### config.mk
export PLATFORM = ihp-sg13g2
export DESIGN_NAME = onehot_key_scanner_flat
export DESIGN_NICKNAME = d
export VERILOG_FILES = /design/src/rtl/onehot_key_scanner_if.sv /design/src/rtl/onehot_key_scanner.sv /design/src/flat_wrapper.sv
export SDC_FILE = /design/constraint.sdc
export NUM_CORES = 1
export LEC_CHECK = 0
export BUFFER_PORTS_ARGS = -buffer_cell sg13g2_buf_2
export CORE_ASPECT_RATIO = 1.1
export CORE_MARGIN = 20
export CORE_UTILIZATION = 39
export CTS_CLUSTER_DIAMETER = 80
export DETAILED_ROUTE_END_ITERATION = 10
export PLACE_DENSITY = 0.54
export SETUP_SLACK_MARGIN = 0.15
export SLEW_MARGIN = 10
export SYNTH_ARGS = -nofsm -noshare
export SYNTH_HDL_FRONTEND = slang
export SYNTH_SLANG_ARGS = --single-unit
### constraint.sdc
create_clock -name clk -period 2.6 [get_ports clk]
set_input_delay 0.39 -clock clk [delete_from_list [all_inputs] [get_ports clk]]
set_output_delay 0.39 -clock clk [all_outputs]
set_load 0.03 [all_outputs]
### src/rtl/onehot_key_scanner_if.sv
// onehot_key_scanner_if: button scanner bus; the master side presents the accepted one-hot key
interface onehot_key_scanner_if;
  logic [7:0] key_raw;
  logic [7:0] key_onehot;
  logic       key_valid;
  logic       key_err;
  logic       busy;
  modport master (input key_raw, output key_onehot, key_valid, key_err, busy);
  modport slave  (output key_raw, input key_onehot, key_valid, key_err, busy);
endinterface

### src/rtl/onehot_key_scanner.sv
// onehot_key_scanner: synchronise and debounce 8 buttons, pass only single-key presses as a legal one-hot vector.
// Auto-repeat of the held key is built only when KEY_REPEAT_EN is defined.
module onehot_key_scanner #(
  parameter int SYNC_STAGES   = 2,
  parameter int DB_CNT        = 16,
  parameter int REPEAT_CYCLES = 1024
) (
  input logic clk,
  input logic rst_n,
  onehot_key_scanner_if.master bus
);
  localparam int CW = $clog2(DB_CNT + 1);
  if (SYNC_STAGES < 2 || DB_CNT < 2 || REPEAT_CYCLES < 1) begin : g_bad_param
    $error("onehot_key_scanner: illegal parameter value");
  end
  typedef enum logic [1:0] {IDLE, DEBOUNCE, PRESSED, REJECT} state_t;
  state_t state;
  logic [SYNC_STAGES-1:0][7:0] sync_q;
  logic [7:0] sync_in, cand;
  logic [CW-1:0] cnt, rel_cnt;
  logic zero, multi, rel_done;
  assign sync_in  = sync_q[SYNC_STAGES-1];
  assign zero     = sync_in == 8'h00;
  assign multi    = (sync_in & (sync_in - 8'd1)) != 8'h00;
  assign rel_done = zero && rel_cnt == CW'(DB_CNT - 1);
`ifdef KEY_REPEAT_EN
  localparam int RW = $clog2(REPEAT_CYCLES + 1);
  logic [RW-1:0] rpt_cnt;
  logic rpt_hold, rpt_fire;
  assign rpt_hold = state == PRESSED && sync_in == bus.key_onehot;
  assign rpt_fire = rpt_hold && rpt_cnt == RW'(REPEAT_CYCLES - 1);
  always_ff @(posedge clk or negedge rst_n)
    if (!rst_n) rpt_cnt <= '0;
    else rpt_cnt <= (rpt_hold && !rpt_fire) ? rpt_cnt + 1'b1 : '0;
`endif
  always_ff @(posedge clk or negedge rst_n)
    if (!rst_n) begin
      sync_q         <= '0;
      state          <= IDLE;
      cand           <= '0;
      cnt            <= '0;
      rel_cnt        <= '0;
      bus.key_onehot <= 8'h80;
      bus.key_valid  <= 1'b0;
      bus.key_err    <= 1'b0;
      bus.busy       <= 1'b0;
    end else begin
      sync_q        <= {sync_q[SYNC_STAGES-2:0], bus.key_raw};
      bus.key_valid <= 1'b0;
      bus.key_err   <= 1'b0;
      case (state)
        IDLE:
          if (multi) begin
            bus.key_err <= 1'b1;
            rel_cnt     <= '0;
            state       <= REJECT;
            bus.busy    <= 1'b1;
          end else if (!zero) begin
            cand     <= sync_in;
            cnt      <= CW'(1);
            state    <= DEBOUNCE;
            bus.busy <= 1'b1;
          end
        DEBOUNCE:
          if (multi) begin
            bus.key_err <= 1'b1;
            rel_cnt     <= '0;
            state       <= REJECT;
          end else if (zero) begin
            state    <= IDLE;
            bus.busy <= 1'b0;
          end else if (sync_in != cand) begin
            cand <= sync_in;
            cnt  <= CW'(1);
          end else if (cnt == CW'(DB_CNT - 1)) begin
            bus.key_onehot <= cand;
            bus.key_valid  <= 1'b1;
            rel_cnt        <= '0;
            state          <= PRESSED;
          end else cnt <= cnt + 1'b1;
        default: begin
          // PRESSED and REJECT share the release rule; extra keys only reset the release count
          rel_cnt <= zero ? rel_cnt + 1'b1 : '0;
          if (rel_done) begin
            state    <= IDLE;
            bus.busy <= 1'b0;
          end
`ifdef KEY_REPEAT_EN
          if (rpt_fire) bus.key_valid <= 1'b1;
`endif
        end
      endcase
    end
endmodule

### src/flat_wrapper.sv
// flat-port wrapper written by rule: the top's interface ports become plain ports
module onehot_key_scanner_flat 
#(
  parameter int SYNC_STAGES   = 2,
  parameter int DB_CNT        = 16,
  parameter int REPEAT_CYCLES = 1024
)
  (clk, rst_n, bus_key_raw, bus_key_onehot, bus_key_valid, bus_key_err, bus_busy);
  onehot_key_scanner_if bus_i ();
  input logic clk;
  input logic rst_n;
  input wire logic [$bits(bus_i.key_raw)-1:0] bus_key_raw;
  output wire logic [$bits(bus_i.key_onehot)-1:0] bus_key_onehot;
  output wire logic [$bits(bus_i.key_valid)-1:0] bus_key_valid;
  output wire logic [$bits(bus_i.key_err)-1:0] bus_key_err;
  output wire logic [$bits(bus_i.busy)-1:0] bus_busy;
  assign bus_i.key_raw = bus_key_raw;
  assign bus_key_onehot = bus_i.key_onehot;
  assign bus_key_valid = bus_i.key_valid;
  assign bus_key_err = bus_i.key_err;
  assign bus_busy = bus_i.busy;
  onehot_key_scanner #(.SYNC_STAGES(SYNC_STAGES), .DB_CNT(DB_CNT), .REPEAT_CYCLES(REPEAT_CYCLES)) u_core (.clk(clk), .rst_n(rst_n), .bus(bus_i));
endmodule
Word level (Yosys, flattened, before mapping)
Index checks and enable logic that the tools add are counted.
Operators by class
  add/sub/neg operators: 3
  muxes and demuxes: 41
  bitwise logic cells: 4
  eq/ne operators: 18
  reduce and logical (&&, ||, !) cells: 13
Operators with widths (number)
  $mux 5: 12
  $mux 8: 5
  $pmux 5 s2: 2
  $pmux 8 s2: 1
  $mux 2: 7
  $mux 1: 12
  $reduce_and 4->1: 3
  $reduce_and 6->1: 2
  $add 5x1->5 const B: 2
  $eq 5x4->1 const B: 2
  $and 8x8->8: 1
  $logic_not 8->1: 1
  $ne 2x2->1 const B: 4
  $ne 8x8->1: 1
  $reduce_bool 8->1: 1
  $sub 8x1->8 const B: 1
  $ne 2x1->1 const B: 3
  $ne 3x2->1 const B: 2
  $ne 3x3->1 const B: 2
  $reduce_and 5->1: 1
  $ne 4x1->1 const B: 1
  $ne 4x2->1 const B: 1
  $pmux 2 s2: 1
  $ne 3x1->1 const B: 1
  8 further kinds: 10
Storage, ports and cells
  bits in registers: 47
  input bits: 10
  word-level logic and storage cells: 89
  output and inout bits: 11

Depth between registers and ports, before layout
Gate-level depths: netlist (run 1).
  depth after elaboration: 6
  gate-level depth with buffers: 7
  gate-level depth less buffers: 5

Worst setup path before layout (run 1)
No wires, ideal clock.
  kind: flip-flop to flip-flop
  start: register u_core.sync_q, in the netlist u_core.sync_in[3]
  end: register u_core.cand[3]
  data arrival time: 1.213 ns
  path slack: 1.264 ns
  library setup time: 0.123 ns
  stages on the path, launching flop included: 7
  period minus slack after synthesis: 1.336 ns
  buffers on the path: 1
  required time: 2.477 ns
  cell sequence: dfrbpq_1 nor4_2 nand2b_1 nand4_1 nand3_1 buf_4 mux2_2
On the way
  cells in the longest elaborated chain, start to end: 5
  elaborated cells on any way between the ends: 17
  those cells by class: add/sub: 1; eq/ne: 6; mux: 6; bitwise: 1; reduce/logical: 3
RTL lines
  from (decl): RTL line onehot_key_scanner.sv:18  | logic [SYNC_STAGES-1:0][7:0] sync_q;
  from (signal assigned): RTL line onehot_key_scanner.sv:48  | sync_q <= {sync_q[SYNC_STAGES-2:0], bus.key_raw};
  $sub 8x1->8: RTL line onehot_key_scanner.sv:24  | assign multi = (sync_in & (sync_in - 8'd1)) != 8'h00;
  $and 8x8->8: RTL line onehot_key_scanner.sv:24
  $reduce_bool 8->1: RTL line onehot_key_scanner.sv:24
  $ne 2x2->1 (no source line)
  $reduce_and 6->1 (no source line)
  to (signal assigned): RTL line onehot_key_scanner.sv:59  | cand <= sync_in;
  to (signal assigned): RTL line onehot_key_scanner.sv:73  | cand <= sync_in;
  to (decl): RTL line onehot_key_scanner.sv:19  | logic [7:0] sync_in, cand;
Several ways; a longest one is shown, not always the timed one. The select of a mux whose other input is x is not followed.
A chain may end at the register's enable or synchronous reset.

Worst setup path in the final report (run 1)
  start: register u_core.sync_q, in the netlist u_core.sync_in[2]
  end: register, netlist name u_core.bus.key_onehot[5]
On the way
  cells in the longest elaborated chain, start to end: 5
  elaborated cells on any way between the ends: 9
  those cells by class: add/sub: 1; eq/ne: 1; bitwise: 4; reduce/logical: 3
RTL lines (RTL line)
  $sub 8x1->8: onehot_key_scanner.sv:24
  $and 8x8->8: onehot_key_scanner.sv:24
  $reduce_bool 8->1: onehot_key_scanner.sv:24
  $not 1->1 (no source line)
  $reduce_and 5->1 (no source line) (*)
Every way passes the cells marked *; elsewhere a longest branch is shown, timed or not.

==> results of run 1 <==
-- flip-flops by register name (all words and copies together) (netlist names) --
| name | flops |
|---|---|
| u_core.bus.busy | 1 |
| u_core.sync_q | 8 |
| u_core.cnt | 5 |
| u_core.bus.key_onehot | 8 |
| u_core.sync_in | 8 |
| u_core.rel_cnt | 5 |
| u_core.bus.key_err | 1 |
| u_core.cand | 8 |
| u_core.state | 2 |
| u_core.bus.key_valid | 1 |
-- stage by stage --
stage          cell area [um2]  worst slack, ps  hold WS, ps  instances
2_1_floorplan             3705             1264        183.6        178
4_1_cts                   4001            827.9        192.6        210
5_1_grt                   4001            682.3        194.1        210
6_report                  4001            841.7        189.8        210
3_5_place_dp              3865            834.1        184.2        200
3_3_place_gp              3865            937.1        183.9        200
-- power by group through the flow --
stage                     registers, mW  clock network [mW]  logic, mW
after floorplan                   0.992                   0     0.0132
after global placement            0.994                   0     0.0281
after detailed placement          0.995                   0     0.0293
after CTS                         0.982               0.287     0.0293
after global routing              0.983               0.309     0.0324
final                             0.983               0.275     0.0291
-- synth_stat cells --
cell             instances
sg13g2_nor4_1            2
sg13g2_nor3_1            5
sg13g2_a221oi_1          4
sg13g2_or3_1             1
sg13g2_nand2b_1          2
sg13g2_mux2_2            1
sg13g2_nand2_1          14
sg13g2_or2_1             1
sg13g2_a22oi_1           3
sg13g2_nor2_2            1
sg13g2_a21o_1            2
sg13g2_a21oi_1           8
sg13g2_nand3_1           7
sg13g2_dfrbpq_1         47
sg13g2_inv_1            15
sg13g2_nor2_1            9
sg13g2_nor4_2            1
sg13g2_buf_4             3
sg13g2_and2_1            3
sg13g2_buf_8             1
sg13g2_mux2_1           15
sg13g2_xnor2_1          10
sg13g2_and3_1            2
sg13g2_nand3b_1          1
sg13g2_o21ai_1          14
sg13g2_nand4_1           6
-- worst max-delay path, stage by stage (launching register included) --
cell and delay [ps]:
sg13g2_dfrbpq_1 230, sg13g2_nor4_2 310, sg13g2_nand4_1 170, sg13g2_nand4_1 160, sg13g2_nand4_1 520, sg13g2_mux2_1 250
-- path summary, 6_finish.rpt --
kind | endpoint | cells after the start | slack, ps | from
setup / recovery | u_core.bus.key_onehot[5] | 5 | 840 | u_core.sync_in[2]
hold / removal | u_core.sync_in[1] | 0 | 190 | u_core.sync_q[1]
setup reg to reg | u_core.bus.key_onehot[5] | 5 | 840 | u_core.sync_in[2]
hold reg to reg | u_core.sync_in[1] | 0 | 190 | u_core.sync_q[1]
max in group asynchronous | u_core.bus.key_onehot[7] | 3 | 1690 | rst_n
min in group asynchronous | u_core.rel_cnt[4] | 1 | 400 | rst_n
-- final cells by class --
class,count,area [um2]
clock inverters,1,5.443
flip-flops and latches,47,2302
fillers,535,5104
clock buffers,9,130.6
inverters,15,81.65
repair buffers,26,226.8
multi-input cells,112,1254
-- layer usage --
| metal | vias to the layer above | part of all wire |
|---|---|---|
| Metal1 | 720 | - |
| Metal3 | 29 | 0.44 |
| Metal5 | - | 0 |
| Metal4 | 0 | 0.021 |
| Metal2 | 634 | 0.54 |
-- kinds of logic (layout without fill, tap and decap cells) --
kind of cell,after synthesis,after routing,synth area share
xor+xnor,10,10,0.03918
simple gates,55,55,0.1352
buf+inv,19,51,0.04016
mux,16,16,0.07885
compound gates,31,31,0.08518
flops,47,47,0.6215
-- cells in the final DEF, fill, tap and decap left out, drive strengths merged --
master  instances
nand2          14
mux2           16
and2            3
nor4            3
a21o            2
nor2           10
a22oi           3
and3            2
dfrbpq         47
buf            35
or2             1
o21ai          14
nand3b          1
or3             1
nand3           7
nand4           6
nand2b          2
a21oi           8
inv            16
nor3            5
a221oi          4
xnor2          10
==> reports/results.tsv, run 1 <==
stage	metric	value	unit
clocking	clk_pin_slew_worst_paths	50	ps
die	fp.dieArea	18910	um2
timing	report.final.setup_viol	0	
drt	routed-wl-metal4	113	um
die	std_cell_rows	26	
die	design.core.area	9105	um2
timing	worstMarginPinSlew	602.4	ps
drt	vias	1383	
die	io-pin-count	21	
clocking	cts_hold_buffers	0	
timing	layout_min_cycle_time	1758	ps
clocking	clock_tree_from_tritoncts	done	
logic_synthesis	syn_area	3705	um2
clocking	numClockSinks	47	
logic_synthesis	synth_top_area_cell	sg13g2_dfrbpq_1	
timing	skew	4.922	ps
pwr	p_switching	0.1733	mW
timing	max-slew-margin-rel	0.7597	
clocking	ctsLongestPathBuffers	2	
drt	wl_metal2	2981	um
drt	vias_per_cell	6.586	
layout	fin_util	0.4394	
grt	overflow	0	
logic_synthesis	ys_seq_area_frac	0.6215	
timing	totalNegativeSetupSlack	0	ps
die	die_width	132.9	um
clocking	worst_skew_pair.late_latency	230	ps
job	max-cap-violations	0	
clocking	clock_tree_root_buffer_cell	sg13g2_buf_4	
layout	area.growth.synth_to_final	7.982	%
setup_path	worstSetupPathType	reg -> reg	
placed_design	routabilityCongestion	0.4854	
grt	vias_in_the_first_global_route	1428	
grt	track_usage	0.04407	
drt	routedWlPerCell	26.13	um
die	die_h	142.2	um
setup_path	cp.arrival	1870	ps
drt	drt_drc_violations_left	0	
pwr	static_leakage	337.6	nW
drt	pre_repair_dr_iteration_count	4	
pwr	vdd_drop_max	4.030	mV
timing	number_of_max_fanout_violations_in_the_final_report	0	
grt	grt_first_pass_wirelength	9014	um
pwr	share_seq_of_total_power	0.764	
timing	timing.fmax	568.7	MHz
logic_synthesis	ys_seq_elements	47	
logic_synthesis	post_synth_inst_count	178	
setup_path	critPathCaptureType	flip-flop	
clocking	post_cts.resized_instances	0	
grt	grt_antenna_before_repair	0	
drt	ant_nets	0	
drt	detail_route.wirelength	5488	um
logic_synthesis	netlist_cell_types	26	
clocking	cts_setup_buffers	0	
grt	grt_max_degree	9	
logic_synthesis	avgSynthCellArea	20.81	um2
run_status	status	complete, no violations	
logic_synthesis	synth_area_leaders	sg13g2_dfrbpq_1, sg13g2_mux2_1, sg13g2_xnor2_1	
pwr	power_frac_clock	0.214	
layout	post_route_cells_drive_above_1_share	0.1571	
die	floorplan.initialDensity	0.4069	
layout	final_stage_net_count	221	
die	n_tap_cell	0	
pwr	power_density_over_the_cells	321.7	nW/um2
layout	diodes	0	
grt	use_metal3	0.06574	
placed_design	post-dp-hpwl	4148	um
timing	hold_viol	0	
hold_path	min_path_type	reg -> reg	
grt	grt.metal2_usage	0.1177	
logic_synthesis	synth_top_cell_area_share	0.6215	
pwr	power_report.internal_total	1.113	mW
logic_synthesis	syn-num-nets	188	
pwr	post_route_total_power	1.287	mW
placed_design	port-buffer-count	20	
timing	period_share	0.6763	
drt	wl_metal3	2393	um
pwr	comb_power_share	0.023	
setup_path	worst_path_required_time	2710	ps
logic_synthesis	ys.warnings.count	1	
timing	timing_max_transition_violations_final	0	
grt	metal4_usage	0	
grt	grt_most_used_layer	Metal2	
setup_path	crit_path_max_fanout	8	
timing	grt_setup_unrepaired	false	
clocking	cts_inserted_buffers	9	
pwr	p_sw_frac	0.1346	
drt	detail_route.iter0.violations	73	
clocking	cts-htree-levels	3	
setup_path	startpoint_type	flip-flop	
Power figures use the tool's default switching activity.
==> run 2: changes to the inputs <==
--- a/config.mk
+++ b/config.mk
@@ -5,13 +5,14 @@
 export SDC_FILE = /design/constraint.sdc
 export NUM_CORES = 1
 export LEC_CHECK = 0
+export ABC_AREA = 1
 export BUFFER_PORTS_ARGS = -buffer_cell sg13g2_buf_2
 export CORE_ASPECT_RATIO = 1.1
 export CORE_MARGIN = 20
 export CORE_UTILIZATION = 39
 export CTS_CLUSTER_DIAMETER = 80
 export DETAILED_ROUTE_END_ITERATION = 10
-export PLACE_DENSITY = 0.54
+export PLACE_DENSITY = 0.56
 export SETUP_SLACK_MARGIN = 0.15
 export SLEW_MARGIN = 10
 export SYNTH_ARGS = -nofsm -noshare
==> constraint.sdc (replaced) <==
create_clock -name clk -period 1.4 [get_ports clk]
set_input_delay 0.21 -clock clk [delete_from_list [all_inputs] [get_ports clk]]
set_output_delay 0.21 -clock clk [all_outputs]
set_load 0.03 [all_outputs]
==> run 2 against run 1 <==
Net effect: routed wire length is 2.1% lower; area after synthesis up 4.9%; cell area is 18% higher; clock skew shrank 1.5 ps; die area is 3.5% higher; highest routed layer unchanged; utilization rose by 6.6 points; critical path depth up 5; clock power rose by 82%; final cell count is 43% higher.
==> reports/results.tsv, run 2 <==
stage	metric	value	unit
layout	area.growth.synth_to_final	21.42	%
placed_design	dpl-instance-area	4228	um2
timing	hold-worst-slack	71.90	ps
layout	register_area	2312	um2
drt	pre_repair_dr_iteration_count	4	
placed_design	post-dp-hpwl	3906	um
clocking	worst_skew_pair.late_latency	220	ps
pwr	power_density_over_the_cells	532.8	nW/um2
logic_synthesis	dominantRegCellSynth	sg13g2_dfrbpq_1	
setup_path	critical-path-top-delay-family	simple AND/OR/NAND/NOR gates	
placed_design	pre_cts_setup_slack	-62.14	ps
hold_path	hold_path.startpoint	bus_key_raw[4]	
clocking	clk_pin_slew_worst_paths	40	ps
pwr	vdd_drop_max	6.409	mV
layout	final_stage_net_count	312	
die	n_tap_cell	0	
setup_path	critical-path-top-cell-by-count	sg13g2_nand2_2	
setup_path	critical-path-slowest-cell	sg13g2_dfrbpq_2	
timing	grt_setup_unrepaired	true	
logic_synthesis	ys_seq_area_frac	0.5922	
timing	hold_viol	0	
timing	worstMarginPinSlew	190.8	ps
timing	timing_max_transition_violations_final	0	
die	design.core.area	9341	um2
timing	postLayoutSetupSlackWorst	110.4	ps
clocking	clock_tree_root_buffer_cell	sg13g2_buf_4	
die	floorplan.initialDensity	0.4163	
logic_synthesis	synth_top_cell_area_share	0.5922	
drt	wl_metal2	2998	um
grt	vias_in_the_first_global_route	1617	
layout	diodes	0	
clocking	numClockSinks	47	
die	die_width	135.2	um
setup_path	startpoint_type	flip-flop	
layout	mostFrequentLayoutCell	sg13g2_nand2_1	
drt	ant_nets	0	
logic_synthesis	syn_area	3888	um2
setup_path	cp.arrival	1400	ps
logic_synthesis	netlist_cell_types	19	
run_status	status	complete, no violations	
grt	grt_first_pass_wirelength	9028	um
timing	period_share	0.9212	
timing	timing.fmax	775.4	MHz
logic_synthesis	synthMostInstantiatedCell	sg13g2_nand2_1	
grt	grt_antenna_before_repair	0	
clocking	cts_inserted_buffers	9	
logic_synthesis	ys_seq_elements	47	
logic_synthesis	yosys-top-cells-count	sg13g2_nand2_1, sg13g2_dfrbpq_1, sg13g2_inv_1	
pwr	post_route_total_power	2.515	mW
die	std_cell_rows	26	
timing	skew	3.431	ps
setup_path	worstSetupPathType	reg -> reg	
setup_path	worstPathCellList	nor2_2 > nand4_1 > buf_1 > nor3_2 > buf_8 > nand3_1 > nand2_2 > nor2b_2 > nand2_2 > nand2_2	
grt	track_usage	0.04131	
setup_path	r2r_slack	110	ps
logic_synthesis	synth_top_area_cell	sg13g2_dfrbpq_1	
logic_synthesis	post_synth_inst_count	237	
drt	wl_metal3	2350	um
grt	grt_max_degree	9	
clocking	ctsLongestPathBuffers	2	
logic_synthesis	avgSynthCellArea	16.41	um2
drt	vias	1550	
setup_path	critPathCaptureType	flip-flop	
timing	max-slew-margin-rel	0.9239	
logic_synthesis	ys.warnings.count	1	
setup_path	worstPathBufferInverterCount	2	
die	die_h	144.7	um
hold_path	min_path_cells	1	
drt	routedWlPerCell	17.85	um
setup_path	crit_path_max_fanout	8	
placed_design	port-buffer-count	20	
job	max-cap-violations	0	
placed_design	routabilityCongestion	0.4813	
clocking	clock_tree_from_tritoncts	done	
setup_path	reg2reg_from	u_core.sync_in[1]	
pwr	static_leakage	309.0	nW
die	fp.dieArea	19570	um2
drt	drt_drc_violations_left	0	
setup_path	worst_path_required_time	1510	ps
setup_path	r2r_end	u_core.state[1]	
logic_synthesis	syn-num-nets	247	
grt	overflow	0	
timing	report.final.setup_viol	0	
setup_path	timing.reg2reg.worst_path_depth	10	
setup_path	critical-path-max-stage-delay	200	ps
layout	final_cell_mix	sg13g2_nand2_1, sg13g2_dfrbpq_1, sg13g2_buf_2, sg13g2_inv_1, sg13g2_o21ai_1	
layout	post_route_cells_drive_above_1_share	0.2990	
drt	detail_route.wirelength	5374	um
clocking	cts_hold_buffers	0	
clocking	cts-htree-levels	3	
drt	vias_per_cell	5.150	
layout	area_used_by_multi_input_combinational_logic	1459	um2
layout	postLayoutCellArea	4721	um2
timing	number_of_max_fanout_violations_in_the_final_report	0	
hold_path	worst_hold_path.endpoint	u_core.sync_q[4]	
logic_synthesis	synth_area_leaders	sg13g2_dfrbpq_1, sg13g2_nand2_1, sg13g2_o21ai_1	
die	io-pin-count	21	
layout	number_of_inserted_filler_cells_in_the_final_layout	551	
drt	routed-wl-metal4	25	um
drt	detail_route.iter0.violations	82	
timing	layout_min_cycle_time	1290	ps
hold_path	min_path_type	in -> reg	
==> run 2: cell count changes after synthesis, moves of 4 or more <==
| cell | delta |
|---|---|
| sg13g2_nand2_1 | +47 |
| sg13g2_inv_1 | +15 |
| sg13g2_mux2_1 | -15 |
| sg13g2_nor2_1 | +14 |
| sg13g2_o21ai_1 | +9 |
| sg13g2_nand4_1 | -5 |
| sg13g2_a221oi_1 | -4 |
| sg13g2_nand2_2 | +4 |
| sg13g2_nand3_1 | +4 |
==> run 2: report_power, final <==
part	internal, mW	switching (mW)
Clock	0.238	0.262
Sequential	1.86	0.0232
Combinational	0.0547	0.0819
==> run 2: routing by layer <==
layer / vias up / GRT usage / part of all wire
Metal5: - / 0 / 0
Metal4: 0 / 0 / 0.0047
Metal3: 6 / 0.06874 / 0.44
Metal2: 634 / 0.09935 / 0.56
Metal1: 910 / - / -
==> run 2: kinds of logic after synthesis <==
| group | synth area share |
|---|---|
| and+or+nand+nor | 0.2399 |
| xor gates and xnor gates | 0.04480 |
| AOI/OAI and AO/OA | 0.07000 |
| DFF | 0.5922 |
| buffers and inverters | 0.05320 |
==> run 2: worst max path at each step <==
| stage | from | endpoint | slack (ps) | cells past startpoint |
|---|---|---|---|---|
| final | u_core.sync_in[1] | u_core.state[1] | 110 | 10 |
| after global routing | u_core.sync_in[1] | u_core.bus.key_onehot[6] | 0.4 | 11 |
| after CTS | u_core.sync_in[0] | u_core.state[0] | 130 | 10 |
| after detailed placement | u_core.sync_in[1] | u_core.cand[6] | -60 | 10 |
| after global placement | u_core.sync_in[1] | u_core.cand[3] | 100 | 8 |
| after floorplan | u_core.sync_in[5] | u_core.bus.key_onehot[6] | 220 | 11 |
==> run 2: stage by stage <==
| step | cells | util | TNS, ps |
|---|---|---|---|
| finish | 301 | 0.5054 | 0 |
| global route | 301 | 0.5054 | 0 |
| CTS | 292 | 0.4862 | 0 |
| detailed placement | 272 | 0.4526 | -268.0 |
| global placement | 270 | 0.4510 | 0 |
| floorplan | 237 | - | 0 |
==> run 2: layout make-up <==
class	count	share of cell area
clock buffer	9	0.02767
clock inverter	1	0.001153
sequential	47	0.4896
timing repair buffer	56	0.1330
inverter	32	0.03958
multi-input combinational	156	0.3090
==> run 2: worst register-to-register path, delay by kind of cell (launching register included) <==
family | cells | stage delay, ps
flops | 1 | 200
simple gates | 8 | 760
buf+inv | 2 | 230
==> run 2: repair_timing <==
item / 4_1_cts / 5_1_grt
setup endpoints to repair: 25 / 30
pin swaps: 7 / 10
setup buffers: 10 / 9
resized for setup: 18 / 25
==> run 3: changes to the inputs <==
--- a/config.mk
+++ b/config.mk
@@ -8,12 +8,13 @@
 export ABC_AREA = 1
 export BUFFER_PORTS_ARGS = -buffer_cell sg13g2_buf_2
 export CORE_ASPECT_RATIO = 1.1
-export CORE_MARGIN = 20
+export CORE_MARGIN = 18
 export CORE_UTILIZATION = 39
 export CTS_CLUSTER_DIAMETER = 80
 export DETAILED_ROUTE_END_ITERATION = 10
 export PLACE_DENSITY = 0.56
 export SETUP_SLACK_MARGIN = 0.15
+export SKIP_LAST_GASP = 1
 export SLEW_MARGIN = 10
 export SYNTH_ARGS = -nofsm -noshare
 export SYNTH_HDL_FRONTEND = slang
==> run 3 against run 2 <==
Net effect: routed wire length rose by 4.6%; clock power rose by 4%; highest routed layer unchanged; combinational power barely moved; power rose by 0.57%.
==> reports/results.tsv, run 3 (synthesized netlist as in run 2, its figures left out) <==
stage	metric	value	unit
run_status	status	complete, no violations	
timing	max-slew-margin-rel	0.9108	
placed_design	routabilityCongestion	0.4682	
pwr	p_sw_frac	0.1524	
placed_design	port-buffer-count	20	
drt	wl_metal2	3228	um
pwr	vdd_drop_max	4.343	mV
clocking	worst_skew_pair.late_latency	230	ps
grt	track_usage	0.04593	
drt	routedWlPerCell	18.54	um
setup_path	critical_path.startpoint	u_core.sync_in[0]	
timing	hold-worst-slack	56.75	ps
drt	routed-wl-metal4	10	um
setup_path	worstSetupPathType	reg -> reg	
layout	area.growth.synth_to_final	19.32	%
pwr	power_report.internal_total	2.144	mW
drt	drt_drc_violations_left	0	
setup_path	worst_path_required_time	1520	ps
pwr	comb_power_share	0.054	
setup_path	cp.arrival	1440	ps
grt	vias_in_the_first_global_route	1629	
timing	skew	7.968	ps
drt	vias	1579	
clocking	cts-htree-levels	3	
grt	grt_max_degree	9	
clocking	cts_inserted_buffers	9	
grt	overflow	0	
placed_design	dpl.cell_count	274	
grt	grt_antenna_before_repair	0	
layout	mostFrequentLayoutCell	sg13g2_nand2_1	
drt	vias_per_cell	5.211	
timing	worstMarginPinSlew	223.6	ps
pwr	p_switching	0.3856	mW
drt	ant_nets	0	
drt	detail_route.iter0.violations	50	
clocking	ctsLongestPathBuffers	2	
layout	final_cell_mix	sg13g2_nand2_1, sg13g2_dfrbpq_1, sg13g2_buf_2, sg13g2_inv_1, sg13g2_o21ai_1	
pwr	power_density_over_the_cells	545.3	nW/um2
drt	wl_metal3	2381	um
layout	final_stage_net_count	314	
setup_path	crit_path_max_fanout	7	
pwr	share_seq_of_total_power	0.741	
job	max-cap-violations	0	
clocking	clk_pin_slew_worst_paths	50	ps
layout	post_layout_nonfiller_instances	303	
die	fp.dieArea	18460	um2
drt	pre_repair_dr_iteration_count	4	
setup_path	critPathCaptureType	flip-flop	
clocking	numClockSinks	47	
clocking	clock_tree_from_tritoncts	done	
timing	timing_max_transition_violations_final	0	
timing	grt_setup_unrepaired	true	
placed_design	post-dp-hpwl	3967	um
clocking	clock_tree_root_buffer_cell	sg13g2_buf_4	
timing	report.final.setup_viol	0	
timing	hold_viol	0	
drt	detail_route.wirelength	5619	um
die	n_tap_cell	0	
die	die_h	140.7	um
setup_path	reg2reg_from	u_core.sync_in[0]	
die	std_cell_rows	27	
timing	timing.fmax	760.6	MHz
pwr	power_frac_clock	0.205	
layout	diodes	0	
hold_path	min_path_type	in -> reg	
timing	layout_min_cycle_time	1315	ps
die	design.core.area	9651	um2
grt	grt_first_pass_wirelength	9230	um
die	floorplan.initialDensity	0.4029	
pwr	static_leakage	330.6	nW
hold_path	hold_path.startpoint	bus_key_raw[5]	
pwr	post_route_total_power	2.530	mW
timing	period_share	0.9391	
setup_path	startpoint_type	flip-flop	
layout	post_route_cells_drive_above_1_share	0.2739	
die	die_width	131.2	um
die	io-pin-count	21	
timing	number_of_max_fanout_violations_in_the_final_report	0	
[run 3: final cells by class]
type / count / area, um2
flip-flops and latches: 47 / 2308
inverters: 32 / 186.9
repair buffers: 58 / 564.3
fillers: 586 / 5011
clock buffers: 9 / 130.6
multi-input cells: 156 / 1444
clock inverters: 1 / 5.443
[run 3: critical path, cell delays in order, from the launching register on]
cell and delay, ps:
sg13g2_dfrbpq_2 200, sg13g2_nor2_2 70, sg13g2_nand4_1 180, sg13g2_buf_1 120, sg13g2_nor3_2 120, sg13g2_buf_8 110
sg13g2_nand3_1 110, sg13g2_nand2_2 70, sg13g2_nor2b_2 130, sg13g2_nand2_1 60, sg13g2_nand2_1 30
[run 3: final timing paths]
kind                                                 end  slack [ps]  depth (start not counted)
worst max-delay path                     u_core.state[0]          90                         10
worst min-delay path                    u_core.sync_q[5]          60                          1
worst max register to register           u_core.state[0]          90                         10
worst min register to register         u_core.sync_in[4]         190                          0
max in group asynchronous       u_core.bus.key_onehot[7]         810                          3
min in group asynchronous              u_core.sync_in[4]         220                          1
[run 3: power by group through the flow]
stage / clock network [mW] / registers, mW / logic, mW
after floorplan: 0 / 1.90 / 0.0604
after global placement: 0 / 1.89 / 0.125
after detailed placement: 0 / 1.89 / 0.127
after CTS: 0.540 / 1.87 / 0.129
after global routing: 0.594 / 1.88 / 0.153
final: 0.519 / 1.87 / 0.137
[run 3: per-stage QoR]
step,instance area (um2),setup WS [ps],util,TNS [ps]
after detailed placement,4220,45.62,0.4373,0
after floorplan,3888,220.6,-,0
after global placement,4220,76.78,0.4373,0
after CTS,4480,120.3,0.4642,0
final,4639,85.31,0.4807,0
after global routing,4639,-5.351,0.4807,-22.52
[run 3: repair_timing]
item,CTS,global route
endpoints found under the setup margin,27,30
resized for setup,14,20
pin swaps,7,9
hold endpoints to repair,0,0
hold buffers,0,0
setup buffers,9,10
[run 3: metal layers]
| layer | up-vias | track usage | share of wire |
|---|---|---|---|
| Metal5 | - | 0 | 0 |
| Metal1 | 911 | - | - |
| Metal3 | 2 | 0.07004 | 0.42 |
| Metal2 | 666 | 0.1206 | 0.57 |
| Metal4 | 0 | 0 | 0.0018 |
